`src/rtl/bram_uart_streamer.sv`:
```
// -----------------------------------------------------------------------------
// bram_uart_streamer
//
// Purpose:
//   Reads bytes 0 .. byte_count-1 from a synchronous-read byte BRAM and sends
//   each one out on TxD as a UART frame. The default frame is 8N1: one start
//   bit, DATA_W data bits LSB first, and one stop bit. The block has its own
//   baud counter, shift register and sequencing FSM, so no separate UART
//   transmitter is needed.
//
// Optional feature:
//   TX_PARITY_EN - when this macro is defined, an even-parity bit (the XOR of
//                  the data bits) is sent in a PARITY state between the last
//                  data bit and the stop bit.
//
// Parameters:
//   CLKS_PER_BIT - clock cycles per UART bit (must be >= 2)
//   ADDR_W       - BRAM address width (depth = 2**ADDR_W)
//   DATA_W       - BRAM word width and number of data bits per frame
//
// Ports:
//   clk        in   system clock, rising edge
//   reset      in   asynchronous, active-low reset
//   start      in   one-cycle request to stream; accepted only in IDLE
//   byte_count in   bytes to send (0 .. 2**ADDR_W; larger values are clamped)
//   rd_addr    out  BRAM read address
//   rd_data    in   BRAM read data, valid one cycle after rd_addr changes
//   busy       out  high from accepted start until the last stop bit ends
//   done       out  one-cycle pulse when the stream finishes
//   TxD        out  UART serial output, idle high
// -----------------------------------------------------------------------------
module bram_uart_streamer #(
  parameter int CLKS_PER_BIT = 10417,
  parameter int ADDR_W       = 4,
  parameter int DATA_W       = 8
) (
  input  logic              clk,
  input  logic              reset,
  input  logic              start,
  input  logic [ADDR_W:0]   byte_count,
  output logic [ADDR_W-1:0] rd_addr,
  input  logic [DATA_W-1:0] rd_data,
  output logic              busy,
  output logic              done,
  output logic              TxD
);

  localparam int LEN_W  = ADDR_W + 1;
  localparam int BAUD_W = (CLKS_PER_BIT > 1) ? $clog2(CLKS_PER_BIT) : 1;
  localparam int BIT_W  = $clog2(DATA_W + 1);

  localparam logic [LEN_W-1:0]  MAX_LEN   = LEN_W'(2 ** ADDR_W);
  localparam logic [LEN_W-1:0]  ONE_LEN   = LEN_W'(1);
  localparam logic [BAUD_W-1:0] LAST_BAUD = BAUD_W'(CLKS_PER_BIT - 1);
  localparam logic [BAUD_W-1:0] ONE_BAUD  = BAUD_W'(1);
  localparam logic [BIT_W-1:0]  LAST_BIT  = BIT_W'(DATA_W - 1);
  localparam logic [BIT_W-1:0]  ONE_BIT   = BIT_W'(1);
  localparam logic [ADDR_W-1:0] ONE_ADDR  = ADDR_W'(1);

  typedef enum logic [2:0] {
    IDLE   = 3'd0,
    FETCH  = 3'd1,
    LOAD   = 3'd2,
    START  = 3'd3,
    DATA   = 3'd4,
    STOP   = 3'd5,
`ifdef TX_PARITY_EN
    FINISH = 3'd6,
    PARITY = 3'd7
`else
    FINISH = 3'd6
`endif
  } state_t;

  state_t state;
  state_t state_next;

  logic [BAUD_W-1:0] baud_cnt;
  logic              baud_tick;
  logic              timed_state;
  logic [BIT_W-1:0]  bit_cnt;
  logic              last_bit;
  logic [DATA_W-1:0] shift_reg;
  logic [LEN_W-1:0]  len_q;
  logic [LEN_W-1:0]  sent_cnt;
  logic              last_byte;
  logic [LEN_W-1:0]  count_clamped;
  logic              start_ok;
`ifdef TX_PARITY_EN
  logic              parity_q;
`endif

  // The buffer cannot hold more than 2**ADDR_W bytes, so longer requests
  // are trimmed to a full-buffer dump instead of wrapping the address.
  assign count_clamped = (byte_count > MAX_LEN) ? MAX_LEN : byte_count;

  // done is high only while we are back in IDLE. Gating it here drops a
  // start that arrives in the same cycle as the completion pulse.
  assign start_ok = start && !done;

  assign baud_tick = (baud_cnt == LAST_BAUD);
  assign last_bit  = (bit_cnt == LAST_BIT);
  assign last_byte = ((sent_cnt + ONE_LEN) == len_q);

  // Only the bit-period states count baud cycles. The rest last one clock.
`ifdef TX_PARITY_EN
  assign timed_state = (state == START) || (state == DATA) ||
                       (state == PARITY) || (state == STOP);
`else
  assign timed_state = (state == START) || (state == DATA) || (state == STOP);
`endif

  // State register. Reset drops straight to IDLE, which also forces TxD
  // high through the output decode without waiting for a clock.
  always_ff @(posedge clk or negedge reset) begin
    if (!reset) begin
      state <= IDLE;
    end else begin
      state <= state_next;
    end
  end

  // Next-state logic. Frame bits advance on baud ticks. FETCH and LOAD
  // each take one clock to cover the BRAM read latency.
  always_comb begin
    state_next = state;
    case (state)
      IDLE: begin
        if (start_ok) begin
          state_next = (count_clamped == '0) ? FINISH : FETCH;
        end
      end
      FETCH:  state_next = LOAD;
      LOAD:   state_next = START;
      START: begin
        if (baud_tick) state_next = DATA;
      end
      DATA: begin
        if (baud_tick && last_bit) begin
`ifdef TX_PARITY_EN
          state_next = PARITY;
`else
          state_next = STOP;
`endif
        end
      end
`ifdef TX_PARITY_EN
      PARITY: begin
        if (baud_tick) state_next = STOP;
      end
`endif
      STOP: begin
        if (baud_tick) state_next = last_byte ? FINISH : FETCH;
      end
      FINISH: state_next = IDLE;
      default: state_next = IDLE;
    endcase
  end

  // Output decode. The line idles high everywhere outside the frame bits.
  // busy already drops in FINISH because the last stop bit has completed.
  always_comb begin
    TxD  = 1'b1;
    busy = 1'b1;
    case (state)
      IDLE:   busy = 1'b0;
      FINISH: busy = 1'b0;
      START:  TxD  = 1'b0;
      DATA:   TxD  = shift_reg[0];
`ifdef TX_PARITY_EN
      PARITY: TxD  = parity_q;
`endif
      default: begin
        TxD  = 1'b1;
        busy = 1'b1;
      end
    endcase
  end

  // Baud counter. It restarts on every state change so each bit period is
  // a clean CLKS_PER_BIT cycles. Inside DATA it wraps once per data bit.
  always_ff @(posedge clk or negedge reset) begin
    if (!reset) begin
      baud_cnt <= '0;
    end else if ((state_next != state) || baud_tick || !timed_state) begin
      baud_cnt <= '0;
    end else begin
      baud_cnt <= baud_cnt + ONE_BAUD;
    end
  end

  // Datapath. This block holds the length capture, the byte and address
  // sequencing, and the shift register. done is a registered copy of
  // FINISH, so the pulse lands in the first IDLE cycle after the stream.
  always_ff @(posedge clk or negedge reset) begin
    if (!reset) begin
      len_q     <= '0;
      sent_cnt  <= '0;
      rd_addr   <= '0;
      shift_reg <= '0;
      bit_cnt   <= '0;
      done      <= 1'b0;
`ifdef TX_PARITY_EN
      parity_q  <= 1'b0;
`endif
    end else begin
      done <= (state == FINISH);
      case (state)
        IDLE: begin
          if (start_ok) begin
            len_q    <= count_clamped;
            sent_cnt <= '0;
            rd_addr  <= '0;
          end
        end
        LOAD: begin
          shift_reg <= rd_data;
          bit_cnt   <= '0;
`ifdef TX_PARITY_EN
          parity_q  <= ^rd_data;
`endif
        end
        DATA: begin
          if (baud_tick) begin
            shift_reg <= shift_reg >> 1;
            bit_cnt   <= bit_cnt + ONE_BIT;
          end
        end
        STOP: begin
          // The address moves only when another byte follows. This keeps
          // rd_addr within length-1 and stops it wrapping on a full buffer.
          if (baud_tick && !last_byte) begin
            rd_addr  <= rd_addr + ONE_ADDR;
            sent_cnt <= sent_cnt + ONE_LEN;
          end
        end
        FINISH: begin
          rd_addr <= '0;
        end
        default: begin
        end
      endcase
    end
  end

endmodule

```
`config.mk`:
```
export PLATFORM = asap7
export DESIGN_NAME = bram_uart_streamer
export DESIGN_NICKNAME = d
export VERILOG_FILES = /design/src/rtl/bram_uart_streamer.sv
export SDC_FILE = /design/constraint.sdc
export NUM_CORES = 1
export LEC_CHECK = 0
export ABC_AREA = 1
export ABC_CLOCK_PERIOD_IN_PS = 1140
export BUFFER_PORTS_ARGS = -buffer_cell BUFx2_ASAP7_75t_R
export CORE_UTILIZATION = 50
export CORNER = WC
export DETAILED_ROUTE_END_ITERATION = 10
export GPL_ROUTABILITY_DRIVEN = 0
export GPL_TIMING_DRIVEN = 0
export PLACE_DENSITY = 0.7
export SKIP_LAST_GASP = 1
export SLEW_MARGIN = 20
export SYNTH_ARGS = -nofsm -noshare
export SYNTH_HDL_FRONTEND = slang
export SYNTH_SLANG_ARGS = --single-unit
```
`constraint.sdc`:
```
# times in ps, capacitances in fF
create_clock -name clk -period 1140 [get_ports clk]
set_input_delay 114 -clock clk [delete_from_list [all_inputs] [get_ports clk]]
set_output_delay 114 -clock clk [all_outputs]
set_load 1 [all_outputs]
```
# Word level (Yosys, flattened, before mapping)
# Cells that the tools add are included.
[totals] register_bits=44 latchBits=0 ram_bits=0 romBits=0 inputBits=16 n_memories=0
[classes] addsub=4 multipliers=0 div_mod_pow=0 magnitude_cmp=1 n_eq_ne=13 shift=0 mux=21 bitwise=0 reduce_logical=20
[ops] operator="$mux W3" n=6
[ops] operator="$pmux W3 S6" n=1
[ops] operator="$pmux W8 S2" n=1
[ops] operator="$mux W5" n=3
[ops] operator="$add A14 B1 Y14 const B" n=1
[ops] operator="$eq A14 B14 Y1 const B" n=1
[ops] operator="$mux W14" n=1
[ops] operator="$mux W4" n=3
[ops] operator="$pmux W4 S3" n=1
[ops] operator="$pmux W5 S2" n=1
[ops] operator="$eq A3 B3 Y1 const B" n=3
[ops] operator="$add A4 B1 Y4 const B" n=2
[ops] operator="$mux W8" n=1
[ops] operator="$pmux W4 S2" n=1
[ops] operator="$eq A3 B2 Y1 const B" n=2
[ops] operator="$reduce_and A3 Y1" n=2
[ops] operator="$add A5 B1 Y5 const B" n=1
[ops] operator="$eq A5 B5 Y1" n=1
[ops] operator="$gt A5 B5 Y1 const B" n=1
[ops] operator="$logic_not A5 Y1" n=1
[ops] operator="$eq A4 B3 Y1 const B" n=1
[ops] operator="$logic_or A1 B1 Y1" n=4
[ops] operator="$ne A2 B2 Y1 const B" n=2
[ops] operator="$reduce_and A2 Y1" n=2
[ops] operator="other kinds (11)" n=16

# Longest topological paths before layout
# Gate-level depths: netlist of run 1.
[logic_depth] word_depth=10 mapped_depth=11 ltp_nobuf=10

# Worst setup path before layout of run 1
# Ideal clock, no wire load.
[synth_timing] kind="flip-flop to flip-flop" from="reg sent_cnt[0]" to="reg sent_cnt[4]" setup_ps=39.7 arrival_ps=422.5 path_slack_ps=677.8 stages_incl_launch_ff=12 cell_sequence="DFFASRHQNx1 > BUFx12f > NOR2x2 > INVx1 > OAI21x1 > NAND2x1 > XOR2x2 > NOR2x1 > AOI21x1 > OAI21x1 > NOR2x2 > OAI21x1"
[synth_via] elab_chain_cells=6
[synth_rtl] item="start, declared" line_no="85" text="logic [LEN_W-1:0] sent_cnt;"
[synth_rtl] item="start signal, assigned" line_no="234" text="sent_cnt <= sent_cnt + ONE_LEN;"
[synth_rtl] item="$add A5 B1 Y5 *" line_no="103, 234"
[synth_rtl] item="$eq A5 B5 Y1" line_no="103" text="assign last_byte = ((sent_cnt + ONE_LEN) == len_q);"
[synth_rtl] item="$logic_not A1 Y1" line_no="232" text="if (baud_tick && !last_byte) begin"
[synth_rtl] item="$logic_and A1 B1 Y1" line_no="232"
[synth_rtl] item="$ne A2 B1 Y1 (no source line)"
[synth_rtl] item="$reduce_and A3 Y1 (no source line)"
# Mark *: on every way between the ends. The rest lies on a longest branch, timed or not. The select of a mux whose other input is x is not followed.
# A chain may end at the register's enable or synchronous reset.

# Worst setup path in the final report of run 1
[layout_timing] from="reg state[2]" to="out TxD"
[layout_via] elab_chain_cells=2
[layout_rtl] item="start, declared" line_no="75" text="state_t state;"
[layout_rtl] item="start signal, assigned" line_no="119" text="state <= state_next;"
[layout_rtl] item="$eq A3 B3 Y1 or $eq A3 B2 Y1 (tied branches)" line_no="165" text="case (state)"
[layout_rtl] item="$pmux W1 S2 *" line_no="165"
[layout_rtl] item="end, declared" line_no="45" text="output logic TxD"
# Mark *: on every way between the ends. The rest lies on a longest branch, timed or not.

==> metrics, run 1 <==
Die W 11.1 µm; Gate Count Post-Synth 308; FF-to-FF End baud_cnt[6]; Final Critical Period 547 ps; DRC Markers 0; r2r worst-path depth 8; io pins 23; min-delay src rd_data[7]; setup violators final 0; hold_buf cts 0; Post-DP HPWL 501 µm; vias in the first global route 2606; share of power burned in registers 39.2%; n_diodes 0; Critical Path End TxD; Syn Area/Cell 0.133 µm²; PwrDens 2330 mW/mm²; CTS buffer count 5; switching pwr 0.0474 mW; Clock power frac 16.4%; clock transition at the registers of the reported paths 75 ps; Slew Limit Fails 0; Max Cap Viol 0; GRT Total Usage 6.88%; CP Class register to output pin; Synth cell types 33; post-route ant nets 0; CP Data Required Time 1026 ps; startpoint types register; clk sinks 44; Initial Util 51.1%; Initial DRC Count 77; Combinational Power Share 44.5%; R2R Path Start state[0]; critical path arrival 433 ps; Final Core Density 58.6%; Die ar. 122 µm²; setup_tns 0 ps; Worst Skew 11.9 ps; R2R Setup Slk 623 ps; vias per inst 6.13; buffer depth of the longest clock path 2; Root Driver BUFx2; Switching Fraction 43.2%; Layout Area Growth over Synthesis 14.8%; most common cell after layout, fill and taps aside INVx1; CTS tree built; max FFs per register 14; largest net degree at the start of global routing 45; layout cell share with drive strength beyond 1 16.8%; status finished, final reports clean; final period utilization 48.0%; internal power 0.0620 mW; critical path startpoint state[2]; flip-flop and latch count after synthesis 44; number of nets in the layout 396; synthesized area 41.0 µm²; via count 2742; Worst VDD drop 0.980 mV; worst-path maximum fanout 7; grt ovf 0; Final Hold Viols 0; first drt pass iteration count 3; RSZ-0062 raised after global routing false; # port buffers 22; CTS H-tree lvls 2; CP endpoint kind output pin; most frequent cells in the layout INVx1 (48), NAND2x1 (46), DFFASRHQNx1 (44), TIEHIx1 (44), NOR2x1 (36); final wirelength 653 µm; core box area 80.4 µm²; Hold WC Path Type input port to register; Chip Height 11.1 µm; warnings from Yosys 1; first-pass GRT wire length 1130 µm; worst slew pin tran 201 ps; post-synthesis sequential area ratio 40.6%; Routed WL per cell 1.46 µm; Skew-Pair Late Insertion Delay 88 ps; Leak Pwr 453 nW; Max Fclk 1.83 GHz; Setup Fix Bufs, Post-CTS 0; post-CTS sizing 0; Site Rows 33; Worst slew margin 37.2%
cell type report:
cell class	instances	area, µm²
well taps	66	1.92
flip-flops and latches	44	16.7
tie cells	44	1.92
repair buffers	22	1.62
clock buffers	5	0.365
multi-input cells	204	21.1
fillers	456	33.2
plain buffers	8	0.933
clock inverters	3	0.277
inverters	51	2.29
cell families after synthesis:
family | Yosys count | synth area share (%)
AO/OA/AOI/OAI | 57 | 15.4
XOR/XNOR | 7 | 2.81
buffers and inverters | 59 | 7.85
flip-flops | 44 | 40.6
other | 1 | 0.107
AND/OR/NAND/NOR | 140 | 33.2
worst max-delay path, stage by stage, from the launching register on:
cell         delay (ps)
DFFASRHQNx1         127
INVx1                36
AND3x1               75
NOR2x1               38
AO21x1               40
BUFx2                32
power groups by stage:
stage          Clock (mW)  Sequential (mW)  Combinational, mW
3_3_place_gp            0           0.0437             0.0483
5_1_grt            0.0192           0.0436             0.0518
2_1_floorplan           0           0.0428             0.0424
3_5_place_dp            0           0.0437             0.0490
6_report           0.0180           0.0430             0.0488
4_1_cts            0.0182           0.0430             0.0490
routing by layer:
metal	vias to the layer above	part of all wire (%)	routed length, µm	track usage (%)
M1	1080	-	-	-
M2	1539	42	273	16.5
M3	104	48	315	13.5
M4	19	6.7	44	1.71
M5	0	3.1	20	2.01
M6	0	0	0	0
M7	-	0	0	0
cell usage after synthesis:
library cell   n  area, µm²
AND2x2         7      0.612
AND3x1        21       1.84
AND4x1         4      0.408
AO21x1        20       1.75
AO22x1         5      0.656
AOI211x1       1      0.175
AOI21x1        7      0.816
AOI221x1       2      0.408
BUFx12f        1      0.262
BUFx2          4      0.292
BUFx3          1     0.0875
BUFx6f         2      0.292
DFFASRHQNx1   44       16.7
INVx1         48       2.10
INVx2          2      0.117
INVx3          1     0.0729
NAND2x1       46       4.02
NAND2x2        2      0.292
NAND3x1        6      0.962
NAND3x2        1      0.292
NOR2x1        36       3.15
NOR2x2         4      0.583
NOR3x1         3      0.481
OA21x2         3      0.306
OAI21x1       19       2.22
OR2x2          1     0.0875
OR3x1          4      0.350
OR4x1          3      0.306
OR5x1          2      0.233
TIEHIx1        1     0.0437
XNOR2x2        1      0.160
XOR2x1         2      0.350
XOR2x2         4      0.642
through the flow:
step | instances | hold WS, ps | total power [mW] | area [µm²] | worst slack, ps
final | 447 | 43.7 | 0.110 | 47.1 | 593
after global routing | 447 | 38.6 | 0.115 | 47.1 | 572
after CTS | 447 | 44.0 | 0.110 | 47.1 | 588
after detailed placement | 439 | 87.4 | 0.0927 | 46.5 | 639
after global placement | 439 | 85.5 | 0.0921 | 46.5 | 643
after floorplan | 351 | 82.1 | 0.0852 | 42.9 | 678
worst min path at each step:
stage / end / slack, ps / cells past startpoint
after floorplan: bit_cnt[1] / 82 / 1
after global placement: bit_cnt[1] / 86 / 1
after detailed placement: bit_cnt[1] / 87 / 1
after CTS: shift_reg[7] / 44 / 2
after global routing: shift_reg[7] / 39 / 2
final: shift_reg[7] / 44 / 2
Power figures use the tool's default switching activity.
==> inputs of run 2 (changes only) <==
Settings changed: ABC_CLOCK_PERIOD_IN_PS 1140 to 510.
Clock period 1140 ps to 510 ps, I/O delays scaled along.
==> metrics, run 2 (same netlist as run 1, synthesis figures left out) <==
Worst VDD drop 2.15 mV (+120%); startpoint types register; clock transition at the registers of the reported paths 76 ps (about the same); Die W 11.1 µm (unchanged); Routed WL per cell 1.46 µm (-0.38%); most common cell after layout, fill and taps aside INVx1; CP endpoint kind register; worst slew pin tran 202 ps (+0.946 ps); number of nets in the layout 408 (+3.0%); first-pass GRT wire length 1150 µm (+2.0%); io pins 23 (unchanged); grt ovf 0 (unchanged); worst-path maximum fanout 8 (+1); Leak Pwr 471 nW (+3.9%); largest net degree at the start of global routing 45 (unchanged); final period utilization 96.2%; CTS tree built; Max Fclk 2.04 GHz; post-route design area 48.1 µm² (+2.0%); Max Cap Viol 0 (unchanged); Die ar. 122 µm² (unchanged); most frequent cells in the layout INVx1 (48), NAND2x1 (46), DFFASRHQNx1 (44), TIEHIx1 (44), BUFx2 (41); CP Class register to register; CP top delay family flip-flops; most frequent CP cell OAI21x1; DP Area 46.5 µm² (unchanged); status finished, final reports clean; PwrDens 5180 mW/mm² (+120%); placed cells 439 (unchanged); final std cells w/o fill 459 (+2.7%); Post-DP HPWL 501 µm (unchanged); Hold WC Path Type input port to register; CP Data Required Time 569 ps (-457 ps); CTS buffer count 5 (unchanged); n_diodes 0 (unchanged); vias per inst 6.06 (-1.2%); core box area 80.4 µm² (unchanged); Final Hold Viols 0 (unchanged); min-delay src rd_data[3]; Worst slew margin 36.9% (-0.30 points); Buf/Inv on CP 3 (+1); R2R Path Start sent_cnt[0]; Slew Limit Fails 0 (unchanged); clk sinks 44 (unchanged); DRC Markers 0 (unchanged); CP max stage cell DFFASRHQNx1; Skew-Pair Late Insertion Delay 88 ps (about the same); Final Critical Period 491 ps; final wirelength 668 µm (+2.3%); Worst Skew 12.0 ps (+0.170 ps); Critical Path Max Stage Delay 118 ps (-10 ps); Root Driver BUFx2; critical path startpoint sent_cnt[0]; RSZ-0062 raised after global routing true; cells along the critical path BUFx12f > OAI21x1 > INVx1 > NOR2x1 > XOR2x1 > NAND2x1 > NOR2x1 > AOI21x1 > OAI21x1 > BUFx6f > OAI21x1 > NAND2x1; vias in the first global route 2646 (+1.5%); critical path arrival 550 ps (+117 ps); Initial Util 51.1% (unchanged); Layout Area Growth over Synthesis 17.1%; setup violators final 0 (unchanged); Chip Height 11.1 µm (unchanged); CTS H-tree lvls 2 (unchanged); buffer depth of the longest clock path 2 (unchanged); max FFs per register 14 (unchanged); first drt pass iteration count 3 (unchanged); post-route ant nets 0 (unchanged); R2R Setup Slk 19 ps (-604 ps); via count 2781 (+1.4%); fillcell total 454 (-0.44%); Site Rows 33 (unchanged); Initial DRC Count 82 (+6.5%); GRT Total Usage 7.02% (+0.14 points); layout cell share with drive strength beyond 1 19.3% (+2.5 points); # port buffers 22 (unchanged); post-CTS sizing 0 (unchanged)
[run 2: changes by cell type in the layout (fill, tap and decap cells not counted), sizes merged]
cell	previous run	this run
BUF	35	47
[run 2: path summary, 6_finish.rpt]
check,to,depth (start not counted)
max in group asynchronous,done,2
setup / recovery,rd_addr[1],12
hold reg to reg,bit_cnt[1],1
min in group asynchronous,shift_reg[3],2
setup reg to reg,rd_addr[1],12
hold / removal,shift_reg[3],3
[run 2: power by group]
part	leakage [nW]	internal [mW]	switching, mW
registers	87.5	0.0798	0.0147
clock network	9.31	0.0108	0.0294
logic	374	0.0507	0.0630
[run 2: repair_timing]
item                                   CTS  global route
pin swaps                                0             1
setup endpoints to repair                9            15
setup buffers                            1             4
endpoints found under the hold margin   50             0
hold buffers                             7             0
[run 2: final cells by class]
type                       instances  area [µm²]  area share (%)
buffer                             8       0.933            1.94
clock inverter                     3       0.277           0.576
multi-input combinational        204        21.1            43.9
timing repair buffer              34        2.57            5.34
tap                               66        1.92            4.00
sequential                        44        16.7            34.7
inverter                          51        2.29            4.76
clock buffer                       5       0.365           0.758
tie                               44        1.92            4.00
[run 2: worst reg2reg max path, stage delays in order (launching register included)]
cell and delay [ps]:
DFFASRHQNx1 118, BUFx12f 41, OAI21x1 28, INVx1 27
NOR2x1 32, XOR2x1 42, NAND2x1 20, NOR2x1 20
AOI21x1 18, OAI21x1 41, BUFx6f 41, OAI21x1 16
NAND2x1 23
[run 2: metrics by stage]
step                setup slack, ps  util (%)  total power, mW  hold slack [ps]  TNS, ps
CTS                            4.63      59.4            0.248             4.73        0
global route                 -0.265      59.8            0.260             1.15   -0.265
floorplan                      47.8         -            0.190             22.8        0
global placement               13.5      57.8            0.205             85.5        0
finish                         19.3      59.8            0.249             4.09        0
detailed placement             9.01      57.8            0.207             87.4        0
[run 2: routing by layer]
metal	share of wire, %	vias to the layer above	wire length, µm	track usage [%]
M3	49	115	324	14.0
M6	0	0	0	0
M4	7.2	19	48	1.74
M7	0	-	0	0
M5	3.0	0	20	2.01
M1	-	1104	-	-
M2	41	1543	274	16.7
==> inputs of run 3 (changes only) <==
Settings changed: ABC_AREA 1 to unset.
==> metrics, run 3 <==
simple-gate portion of the synthesized area 28.1% (-5.1 points); setup violators final 0 (unchanged); worst-path maximum fanout 10 (+2); CP Data Required Time 575 ps (+5 ps); adder-cell share of the synthesized area 0% (unchanged); CP endpoint kind register; synthesized area 37.2 µm² (-9.4%); main combinational cell family by area after synthesis simple AND/OR/NAND/NOR gates; n_diodes 0 (unchanged); R2R Setup Slk 12 ps (-7 ps); Synth cell types 31 (-6.1%); Slew Limit Fails 0 (unchanged); layout cell share with drive strength beyond 1 25.4% (+6.1 points); critical path arrival 562 ps (+13 ps); grt ovf 0 (unchanged); asr flop ratio synth 100% (unchanged); Worst VDD drop 1.41 mV (-34%); Routed WL per cell 1.57 µm (+8.1%); CTS tree built; Chip Height 10.6 µm (-4.0%); Hold Path End len_q[3]; Leak Pwr 436 nW (-7.3%); Worst Skew 11.1 ps (-0.954 ps); via count 2647 (-4.8%); final period utilization 97.6% (+1.4 points); most common cell after layout, fill and taps aside BUFx2; first-pass GRT wire length 1080 µm (-6.0%); setup_tns 0 ps (unchanged); CTS H-tree lvls 2 (unchanged); CTS buffer count 5 (unchanged); number of nets in the layout 361 (-12%); hold path cells 3 (unchanged); Final Critical Period 498 ps (+7.20 ps); DRC Markers 0 (unchanged); Max Cap Viol 0 (unchanged); io pins 23 (unchanged); Worst slew margin 38.2% (+1.3 points); core box area 71.9 µm² (-11%); Post-DP HPWL 453 µm (-9.6%); compound-gate portion of the synthesized area 16.7% (+1.3 points); Max Fclk 2.01 GHz (-1.4%); PwrDens 5030 mW/mm² (-2.9%); xor/xnor share of the synthesized area 3.92% (+1.1 points); Gate Count Post-Synth 261 (-15%); r2r worst-path depth 9 (-3); flip-flop and latch count after synthesis 44 (unchanged); count leader, synth DFFASRHQNx1; buffer depth of the longest clock path 2 (unchanged); Die W 10.6 µm (-4.0%); Skew-Pair Late Insertion Delay 86 ps (-3 ps); status finished, final reports clean; max FFs per register 14 (unchanged); CP Class register to register; post-synthesis sequential area ratio 44.9% (+4.2 points); R2R Path Start sent_cnt[1]; FF-to-FF End rd_addr[0]; synth cell count leaders DFFASRHQNx1 (44), INVx1 (28), AND3x1 (26); Layout Area Growth over Synthesis 18.8%; largest net degree at the start of global routing 45 (unchanged); Initial Util 51.7% (+0.65 points); worst slew pin tran 198 ps (-4.11 ps); startpoint types register; Hold WC Path Type input port to register; vias per inst 6.49 (+7.1%); GRT Total Usage 7.33% (+0.31 points); Site Rows 31 (-6.1%); Synth top area share 44.9% (+4.2 points); setup ws final 12.1 ps (-7.20 ps); Syn Area/Cell 0.142 µm² (+6.9%); min-delay src byte_count[3]; clock transition at the registers of the reported paths 65 ps (-10 ps); first drt pass iteration count 2 (-1); Initial DRC Count 56 (-32%); Post-synth top flop DFFASRHQNx1; Die ar. 113 µm² (-7.7%); final wirelength 642 µm (-3.9%); warnings from Yosys 1 (unchanged); Design Power 0.222 mW (-11%); RSZ-0062 raised after global routing false; clk sinks 44 (unchanged); area leader, netlist DFFASRHQNx1; most frequent cells in the layout BUFx2 (45), DFFASRHQNx1 (44), TIEHIx1 (44); Root Driver BUFx2; # port buffers 22 (unchanged); vias in the first global route 2472 (-6.6%); post-route ant nets 0 (unchanged); pre-CTS WS -13.2 ps (-22.2 ps); top cells by area, synth DFFASRHQNx1 (45%), AND3x1 (6.1%), NAND2x1 (5.2%), OR3x1 (4.5%), AO21x1 (4.0%); Final Hold Viols 0 (unchanged)
## run 3: cell types whose count changed after synthesis, moves of 6 or more
cell	delta
NAND2x1	-24
NOR2x1	-22
INVx1	-20
OA211x2	+10
OR3x1	+15
AOI211x1	+6
OAI21x1	-17
## run 3: repair_timing
| item | 4_1_cts | 5_1_grt |
|---|---|---|
| resized for setup | 0 | 2 |
| endpoints found under the setup margin | 2 | 8 |
| setup buffers | 6 | 3 |
| pin swaps | 1 | 0 |
| hold endpoints to repair | 46 | 0 |
| hold buffers | 3 | 0 |
## run 3: per-layer routing
layer,global-route usage [%],up-vias,routed length [µm]
M1,-,1035,-
M2,17.3,1483,263
M3,14.6,109,320
M4,1.49,20,39
M5,2.42,0,20
M6,0,0,0
M7,0,-,0
## run 3: metrics by stage
| step | instances | hold WS [ps] | instance area, µm² | util [%] |
|---|---|---|---|---|
| after detailed placement | 388 | 82.3 | 42.5 | 59.1 |
| after global routing | 408 | 2.25 | 44.2 | 61.5 |
| after CTS | 405 | 4.30 | 43.9 | 61.0 |
| after global placement | 388 | 81.3 | 42.5 | 59.1 |
| after floorplan | 304 | 22.8 | 39.1 | - |
| final | 408 | 6.59 | 44.2 | 61.5 |
## run 3: power breakdown
part | leakage, nW | total, mW | switching (mW) | internal (mW)
Combinational | 330 | 0.0799 | 0.0385 | 0.0411
Clock | 10.8 | 0.0422 | 0.0273 | 0.0149
Sequential | 95.5 | 0.100 | 0.0140 | 0.0859
## run 3: layout make-up
type	count	area [µm²]
tie cells	44	1.92
inverters	28	1.22
flip-flops and latches	44	16.7
well taps	62	1.81
plain buffers	13	1.17
fillers	403	27.7
multi-input cells	175	18.1
clock buffers	6	0.539
clock inverters	2	0.175
repair buffers	34	2.51
## run 3: logic make-up (layout without fill, tap and decap cells)
group                  after synthesis  count (layout)
AND/OR/NAND/NOR                    113             113
AO/OA/AOI/OAI                       53              53
other                                1              44
flip-flops                          44              44
buffers and inverters               41              83
XOR/XNOR                             9               9
## run 3: critical path: stages, from the launching register on
cell and delay, ps:
DFFASRHQNx1 98, BUFx3 49, OR4x1 77, XNOR2x2 51, NAND2x1 15, OA21x2 38, BUFx4f 36, BUFx6f 37
OA211x2 52, AOI21x1 19
## run 3: worst max path at each step
stage,startpoint,endpoint,slack (ps),cells past startpoint
after CTS,baud_cnt[4],state[2],5,9
after global placement,baud_cnt[1],baud_cnt[13],-9,6
after floorplan,baud_cnt[1],baud_cnt[13],11,6
final,sent_cnt[1],rd_addr[0],12,9
after detailed placement,baud_cnt[1],baud_cnt[13],-13,6
after global routing,sent_cnt[1],rd_addr[0],0.4,9
